<file path="config.mk">
export PLATFORM = ihp-sg13g2
export DESIGN_NAME = shift_sequencer
export DESIGN_NICKNAME = d
export VERILOG_FILES = /design/src/rtl/shift_pkg.sv /design/src/rtl/shifter.sv /design/src/rtl/shift_sequencer.sv
export SDC_FILE = /design/constraint.sdc
export NUM_CORES = 1
export LEC_CHECK = 0
export BUFFER_PORTS_ARGS = -buffer_cell sg13g2_buf_2
export CAP_MARGIN = 20
export CORE_UTILIZATION = 40
export DETAILED_ROUTE_END_ITERATION = 10
export PLACE_DENSITY = 0.65
export SETUP_SLACK_MARGIN = 0.3
export SLEW_MARGIN = 20
export SYNTH_ARGS = -nofsm -noshare
export SYNTH_HDL_FRONTEND = slang
export SYNTH_SLANG_ARGS = --single-unit
</file>
<file path="constraint.sdc">
create_clock -name clk -period 1.9 [get_ports clk]
set_clock_uncertainty 0.05 [all_clocks]
set_input_delay 0.38 -clock clk [delete_from_list [all_inputs] [get_ports clk]]
set_output_delay 0.38 -clock clk [all_outputs]
set_load 0.03 [all_outputs]
</file>
<file path="src/rtl/shift_pkg.sv">
// Shared types and constants for the multi-pass shift sequencer.
package shift_pkg;

    typedef enum logic [1:0] {
        IDLE  = 2'd0,
        SHIFT = 2'd1,
        DONE  = 2'd2
    } state_t;

    typedef enum logic {
        LEFT  = 1'b0,
        RIGHT = 1'b1
    } dir_t;

    localparam int STEP_MAX_DEF = 5;

endpackage

</file>
<file path="src/rtl/shifter.sv">
// Single-pass 32-bit left barrel shifter used as the per-pass datapath.
module shifter (
    input  logic [31:0] d,
    input  logic [2:0]  amt,
    output logic [31:0] q
);

    assign q = d << amt;

endmodule

</file>
<file path="src/rtl/shift_sequencer.sv">
// Iterative shifter: applies up to STEP_MAX bits per cycle until the
// requested amount is consumed, with valid/ready on both sides.
module shift_sequencer
    import shift_pkg::*;
#(
    parameter int STEP_MAX = STEP_MAX_DEF
) (
    input  logic        clk,
    input  logic        reset,
    input  logic        in_valid,
    output logic        in_ready,
    input  logic [31:0] in_data,
    input  logic [4:0]  in_amt,
    input  logic        in_dir,
    input  logic        in_arith,
    output logic        out_valid,
    input  logic        out_ready,
    output logic [31:0] out_data,
    output logic        busy
);

    state_t      state;
    logic [31:0] acc;
    logic [4:0]  rem;
    dir_t        dir;
    logic        arith;
    logic        sign;

    logic [2:0]  step;
    logic [31:0] src;
    logic [31:0] shl;
    logic [31:0] fill;
    logic [31:0] nxt;

    function automatic logic [31:0] rev32(input logic [31:0] v);
        logic [31:0] r;
        for (int i = 0; i < 32; i++) begin
            r[i] = v[31-i];
        end
        return r;
    endfunction

    always_comb begin
        step = 3'(STEP_MAX);
        if (rem < 5'(STEP_MAX)) begin
            step = rem[2:0];
        end
    end

    // Right shifts reuse the left shifter by mirroring in and out.
    assign src  = (dir == RIGHT) ? rev32(acc) : acc;
    assign fill = ~(32'hFFFF_FFFF >> step);

    shifter u_shifter (
        .d   (src),
        .amt (step),
        .q   (shl)
    );

    always_comb begin
        nxt = shl;
        if (dir == RIGHT) begin
            nxt = rev32(shl);
            if (arith && sign) begin
                nxt = nxt | fill;
            end
        end
    end

    always_ff @(posedge clk) begin
        if (reset) begin
            state <= IDLE;
            acc   <= '0;
            rem   <= '0;
            dir   <= LEFT;
            arith <= 1'b0;
            sign  <= 1'b0;
        end else begin
            unique case (state)
                IDLE: begin
                    if (in_valid) begin
                        acc   <= in_data;
                        rem   <= in_amt;
                        dir   <= dir_t'(in_dir);
                        arith <= in_arith;
                        sign  <= in_data[31];
                        state <= (in_amt == 5'd0) ? DONE : SHIFT;
                    end
                end
                SHIFT: begin
                    acc <= nxt;
                    rem <= rem - 5'(step);
                    if (rem == 5'(step)) begin
                        state <= DONE;
                    end
                end
                DONE: begin
                    if (out_ready) begin
                        state <= IDLE;
                    end
                end
                default: state <= IDLE;
            endcase
        end
    end

    assign in_ready  = (state == IDLE);
    assign out_valid = (state == DONE);
    assign busy      = (state != IDLE);
    assign out_data  = acc;

endmodule

</file>
Word-level counts from Yosys, hierarchy flattened. Index checks and enable logic that the tools add are counted. W data, S select, Z words.

Bits in registers: 42. Output and inout port bits: 35.

Add/sub/neg operators: 1. Magnitude comparators: 1. Equal/unequal tests: 6. Shifts and indexed selects: 2. Muxes and demuxes: 13. Bitwise logic cells: 2. Reduce and logical (&&, ||, !) cells: 8.

Operator list (count): $mux W32 (4); $pmux W32 S2 (1); $not A32 Y32 (1); $or A32 B32 Y32 (1); $shl A32 B3 Y32 (1); $shr A32 B3 Y32 const A (1); $pmux W5 S2 (1); $mux W2 (4); $pmux W2 S3 (1); $eq A5 B3 Y1 (1); $logic_not A5 Y1 (1); $lt A5 B3 Y1 const B (1); $mux W5 (1); $sub A5 B3 Y5 (1); $ne A2 B2 Y1 const B (2); $reduce_and A2 Y1 (2); $reduce_bool A2 Y1 (2); $mux W3 (1); $reduce_and A3 Y1 (1); $eq A2 B1 Y1 const B (1); $eq A2 B2 Y1 const B (1); $logic_not A2 Y1 (1); $ne A2 B1 Y1 const B (1); $logic_and A1 B1 Y1 (1).

Longest topological paths before layout. Gate-level depths: netlist (run 1).

Depth in word-level cells: 8. Mapped depth: 11.

Modules after synthesis. Synthesis (run 1) repeated with hierarchy kept, for this count alone.

Cell total of the unflattened synthesis: 442. Area, all modules: 7277.1 µm².

By module, submodules not included: shift_sequencer (instances 1, cells an instance 323, area an instance 5294.3 µm², sequential area each 2057.5 µm²); shifter (instances 1, cells an instance 119, area an instance 1982.8 µm², sequential area each 0.0 µm²).

Least setup slack after synthesis (run 1). Ideal clock, no wire load.

Path kind: register -> register. From: register rem[3]. To: register acc[17] (netlist: out_data[17]). Setup time: 0.123 ns. Arrival time: 1.310 ns. Required time: 1.727 ns. Setup slack: 0.417 ns. Stages on the path, launching flop included: 11. Buffers on the path: 3. Cell sequence: dfrbpq_1 > or2_1 > buf_4 > nor3_2 > buf_8 > buf_16 > mux4_1 > a21oi_1 > a21oi_2 > a221oi_1 > nor2_1.

Cells in the longest elaborated chain, start to end: 8. Elaborated cells on any way between the ends: 9.

Ends and longest elaborated chain: from (decl) (line shift_sequencer.sv:24) `logic [4:0] rem;`; from (signal assigned) (line shift_sequencer.sv:83) `rem <= in_amt;`; from (signal assigned) (line shift_sequencer.sv:92) `rem <= rem - 5'(step);`; $lt A5 B3 Y1 * (line shift_sequencer.sv:45) `if (rem < 5'(STEP_MAX)) begin`; $mux W3 * (line shift_sequencer.sv:45); $shr A32 B3 Y32 (line shift_sequencer.sv:52) `assign fill = ~(32'hFFFF_FFFF >> step);`; $not A32 Y32 (line shift_sequencer.sv:52); $or A32 B32 Y32 (line shift_sequencer.sv:65) `nxt = nxt | fill;`; $mux W32 (line shift_sequencer.sv:64) `if (arith && sign) begin`; $mux W32 * (line shift_sequencer.sv:62) `if (dir == RIGHT) begin`; $pmux W32 S2 * (line shift_sequencer.sv:79) `unique case (state)`; to (signal assigned) (line shift_sequencer.sv:82) `acc <= in_data;`; to (signal assigned) (line shift_sequencer.sv:91) `acc <= nxt;`; to (decl) (line shift_sequencer.sv:23) `logic [31:0] acc;`.

Mark *: on every way between the ends. The rest lies on a longest branch, timed or not. A chain may end at the register's enable or synchronous reset.

Final worst setup path (run 1).
From: register rem[2]. To: register acc[5] (netlist: out_data[5]).

Cells in the longest elaborated chain, start to end: 8. Elaborated cells on any way between the ends: 9.

Ends and longest elaborated chain (line): $lt A5 B3 Y1 (shift_sequencer.sv:45); $mux W3 * (shift_sequencer.sv:45); $shr A32 B3 Y32 (shift_sequencer.sv:52); $not A32 Y32 (shift_sequencer.sv:52); $or A32 B32 Y32 (shift_sequencer.sv:65); $mux W32 (shift_sequencer.sv:64); $mux W32 * (shift_sequencer.sv:62); $pmux W32 S2 * (shift_sequencer.sv:79).

Marks and branches as above.

==> results of run 1 <==
[worst paths after layout]
path               start          end
setup reg to reg  rem[2]  out_data[5]
setup / recovery  rem[2]  out_data[5]
hold / removal    in_dir          dir
hold reg to reg     sign         sign
[state kept, by name (all words and copies together) (netlist names)]
name      count
rem           5
arith         1
sign          1
out_data     32
state         2
dir           1
[cell families after synthesis]
logic type | count (synthesis) | share of synthesized area
flops | 42 | 0.275
compound gates | 187 | 0.263
xor+xnor | 1 | 0.00194
mux | 54 | 0.209
other cells | 1 | 0.000971
buf+inv | 59 | 0.0799
simple gates | 148 | 0.170
[cell usage in the layout (no fill, tap or decap), types with 11 or more instances in the layout]
master | Yosys | final
nand2_1 | 36 | 35
buf_4 | 4 | 14
buf_1 | 21 | 83
o21ai_1 | 70 | 70
nor2_1 | 40 | 35
a21o_1 | 11 | 11
buf_2 | 18 | 94
inv_1 | 10 | 16
a21oi_1 | 46 | 43
a22oi_1 | 26 | 26
a221oi_1 | 33 | 33
dfrbpq_1 | 42 | 38
mux4_1 | 29 | 29
mux2_1 | 25 | 25
nand2b_1 | 12 | 12
tiehi | 1 | 42
[stage by stage]
step           utilization  setup WS, ns  hold slack (ns)  instances  total power [mW]
5_1_grt              0.514         0.224            0.223        691              4.26
6_report             0.514         0.302            0.253        691              4.07
2_1_floorplan            -         0.417            0.228        533              2.88
3_5_place_dp         0.472         0.175            0.247        633              3.35
4_1_cts              0.489         0.279            0.242        661              3.83
3_3_place_gp         0.472         0.197            0.241        633              3.33
[where the power goes]
group	internal [mW]	switching, mW
sequential	1.39	0.166
clock	0.184	0.240
combinational	0.984	1.11
[timing repair]
| item | CTS | global route |
|---|---|---|
| pin swaps | 5 | 26 |
| setup buffers | 13 | 30 |
| setup endpoints to repair | 32 | 32 |
| hold endpoints to repair | 0 | 0 |
| resized for setup | 8 | 35 |
[final cells by class]
| cell class | instances | share of cell area |
|---|---|---|
| multi-input combinational | 390 | 0.525 |
| sequential | 42 | 0.223 |
| timing repair buffer | 191 | 0.195 |
| tie | 42 | 0.0329 |
| clock buffer | 9 | 0.0141 |
| inverter | 11 | 0.00665 |
| clock inverter | 6 | 0.00352 |
[tightest hold or removal path, cell delays in order]
cell and delay [ns]:
buf_2 0.06, nand2_1 0.03, a21oi_1 0.05
[per-layer routing]
layer,vias to the layer above,global-route usage,share of wire
Metal5,-,0,0.0026
Metal1,2277,-,-
Metal2,2282,0.252,0.49
Metal3,337,0.156,0.42
Metal4,9,0.00616,0.089
==> flow_summary.ini, run 1 <==
[synth]
syn_avg_cell_area_sq_um = 15.2
yosysSeqAreaShare = 0.275
yosysTopAreaCellShare = 0.275
yosysWarnings = 1
ys.flop_type = dfrbpq_1
yosys-top-cells-count = o21ai_1 (70), a21oi_1 (46), dfrbpq_1 (42)
synth.area.top_cells = dfrbpq_1 (28%), mux4_1 (15%), o21ai_1 (8.5%)
yosysMostFrequentCell = o21ai_1
netlist_instances = 492
ys_types = 34
netlist_area_sq_um = 7470
yosys.area.top_type = dfrbpq_1
ys_seq_elements = 42

[setup_path]
ff2ff_setup_slack_ns = 0.30
path_buf_inv = 3
arrival_ns = 1.62
worstPathMaxFanout = 8
cp_num_cells = 8
cp_top_family = simple AND/OR/NAND/NOR gates
crit_top_cell = buf_2
max_stage_delay_ns = 0.26
startpoint_type = flip-flop
reg2reg_depth = 8
worst-setup-path-type = flip-flop to flip-flop
critPathCaptureType = flip-flop
cp_cell_sequence = or3_2 -> buf_2 -> buf_2 -> buf_1 -> nor3_2 -> a22oi_1 -> and2_1 -> a221oi_1
required_ns = 1.92
critPathSlowestCell = or3_2

[clock_network]
cts_tree = built
cts_htree_levels = 3
clock_latency_ns = 0.24
clk_path_buf_depth = 2
clockRootBuffer = buf_4
cts_sinks = 42
numCtsBuffers = 9
hold_buffers = 0
clk_transition_reported_paths_ns = 0.05

[drt]
antenna_left = 0
metal4_length_mm = 2.04
wl_mm = 22.9
wl_per_cell_um = 33.1
num_vias = 4905
via_per_inst = 7.10
remaining_drc_errors = 0
first_pass_iters = 5
wl_metal2_mm = 11.1
drtIter0Drc = 459
wl_metal3_mm = 9.63

[timing]
setup_tns_ns = 0
fmax_mhz = 626
finalCritPeriodShare = 0.841
rsz0062_at_grt = true
drv_slew = 0
maxSlewHeadroom = 0.818
hold_viol = 0
report.final.setup_viol = 0
drv_fanout = 0
finalCriticalPeriod_ns = 1.60
worst_pin_slew_ns = 0.456

[grt]
grt_pass1_vias = 4649
grt_overflow = 0
grt_pass1_wl_mm = 33.3
antenna_found_initial = 0
grt_max_degree = 9
track_usage = 0.101

[final_layout]
register_area_sq_um = 2060
final_net_count = 730
areaGrowthSynthToFinish_pct = 24.0
multi_input_area_sq_um = 4870
drive_above_1_share = 0.208
postLayoutCellArea_sq_um = 9270
n_antenna_cell = 0
fill_cells = 1083

[die]
pin_count = 78
start_util = 0.414
die_h_um = 172
tap_cells = 0
die_area_sq_um = 29500
fp.dieW_um = 172
rows = 35
core_sq_um = 18000

[placed_design]
port_buffers = 77
placed_cell_area_sq_um = 8510
dp_hpwl_mm = 17.0
place_congestion = 0.525

[power_and_ir_drop]
power_density_nw_per_um2 = 439
p_leak_nw = 592
ir_worst_vdd_uv = 5170

[run_status]
outcome = finished, final reports clean

[flow_run]
cap_violations = 0

[min_path]
hold_depth = 3
hp-class = primary input to flip-flop
No activity file was read; power rests on OpenSTA's default activity.
==> run 2: changes to the inputs <==
Settings changed: PLACE_DENSITY 0.65 to 0.68.
Clock period 1.9 ns to 1.4 ns, I/O delays scaled along.
==> run 2 against run 1 <==
  * The flow now finishes with violations (setup timing)
  * Power grew 43%
  * Hold slack lost 0.079 ns
  * Maximum frequency rose by 2.8%
  * Non-clock buffer count rose by 50
  * Global-route usage is 0.20 points higher
  * First-iteration DRC count decreased by 1.1%
  * Clock power rose by 35%
  * Via count is 2.8% higher
  * Largest cell class unchanged
==> flow_summary.ini, run 2 (synthesis results as in run 1) <==
[final_layout]
largest_reg_flops = 32
postLayoutCellArea_sq_um = 9990
register_area_sq_um = 2070
fin_util = 0.554
mostFrequentLayoutCells = buf_2 (109), buf_1 (100), o21ai_1 (70)
n_antenna_cell = 0
drive_above_1_share = 0.252
multi_input_area_sq_um = 4910
final_common_cell = buf_2
final_net_count = 780
fill_cells = 1004
areaGrowthSynthToFinish_pct = 33.7

[setup_path]
critPathSlowestCell = mux4_1
startpoint_type = flip-flop
path_buf_inv = 3
cp_cell_sequence = or2_1 -> nor3_2 -> buf_2 -> buf_8 -> buf_16 -> mux4_1 -> mux2_1 -> and2_1 -> o21ai_1 -> a21oi_1
worst-setup-path-type = flip-flop to flip-flop
worstPathMaxFanout = 6
critPathCaptureType = flip-flop
arrival_ns = 1.62
max_stage_delay_ns = 0.26
cp_top_family = multiplexers
required_ns = 1.47

[placed_design]
port_buffers = 77
dp_hpwl_mm = 17.5
placed_cell_area_sq_um = 9190
place_congestion = 0.532
dp_slack_ns = -0.124

[grt]
grt_overflow = 0
grt_pass1_wl_mm = 34.5
grt_max_degree = 9
antenna_found_initial = 0
grt_pass1_vias = 4852
track_usage = 0.103

[timing]
report.final.setup_viol = 32
maxSlewHeadroom = 0.889
rsz0062_at_grt = true
hold_viol = 0
drv_slew = 0
fmax_mhz = 643
finalCritPeriodShare = 1.11
drv_fanout = 0
setup_ws_ns = -0.155
finalCriticalPeriod_ns = 1.56
worst_pin_slew_ns = 0.279
setup_tns_ns = -3.46

[drt]
drtIter0Drc = 454
wl_per_cell_um = 30.7
via_per_inst = 6.80
wl_mm = 22.7
first_pass_iters = 5
num_vias = 5041
remaining_drc_errors = 0
antenna_left = 0

[power_and_ir_drop]
p_switching_mw = 2.11
p_leak_nw = 569
comb_power_share = 0.542
p_sw_frac = 0.363
p_int_mw = 3.70
sequentialPowerShare = 0.359
power_density_nw_per_um2 = 581
pwr-share-clk = 0.099
ir_worst_vdd_uv = 7880

[die]
die_h_um = 172
rows = 35
core_sq_um = 18000
pin_count = 78
start_util = 0.414
tap_cells = 0
die_area_sq_um = 29500
fp.dieW_um = 172

[clock_network]
cts_tree = built
clockRootBuffer = buf_4
clock_latency_ns = 0.24
clk_transition_reported_paths_ns = 0.05
cts_htree_levels = 3
hold_buffers = 0
clk_path_buf_depth = 2
cts_sinks = 42
numCtsBuffers = 9

[run_status]
outcome = finished with violations
violations = setup timing

[min_path]
hp-class = primary input to flip-flop

[flow_run]
cap_violations = 0
run 2: power groups by stage:
| stage | sequential [mW] | clock [mW] | combinational (mW) |
|---|---|---|---|
| 5_1_grt | 2.11 | 0.642 | 3.34 |
| 3_5_place_dp | 2.10 | 0 | 2.71 |
| 6_report | 2.08 | 0.574 | 3.15 |
| 4_1_cts | 2.08 | 0.594 | 2.90 |
| 3_3_place_gp | 2.09 | 0 | 2.69 |
| 2_1_floorplan | 2.17 | 0 | 1.77 |
run 2: stage by stage:
step,total power [mW],std cells,hold slack (ns)
final,5.81,741,0.174
after CTS,5.57,732,0.153
after detailed placement,4.81,697,0.248
after floorplan,3.94,533,0.228
after global routing,6.09,741,0.156
after global placement,4.78,697,0.238
run 2: per-layer routing:
layer	vias to the layer above	GRT usage	wire (um)
Metal4	11	0.00416	1740
Metal5	-	0	74
Metal1	2371	-	-
Metal3	295	0.155	9690
Metal2	2364	0.265	11200
run 2: what timing repair did:
| item | CTS | global route |
|---|---|---|
| setup buffers | 20 | 9 |
| setup endpoints to repair | 38 | 45 |
| pin swaps | 28 | 29 |
| resized for setup | 38 | 35 |
run 2: cell type report:
class,count,share of cell area
multi-input cells,390,0.492
repair buffers,241,0.247
flip-flops and latches,42,0.207
tie cells,42,0.0305
clock buffers,9,0.0131
inverters,11,0.00763
clock inverters,6,0.00327
run 2: worst paths after layout:
path | slack (ns) | endpoint | depth (start not counted) | start
setup / recovery | -0.16 | out_data[11] | 10 | rem[3]
hold / removal | 0.17 | arith | 3 | in_arith
setup reg to reg | -0.16 | out_data[11] | 10 | rem[3]
hold reg to reg | 0.27 | sign | 2 | sign
run 2: worst min-delay path, stage by stage:
cell and delay [ns]:
buf_2 0.06, nand2_1 0.04, a21oi_1 0.05
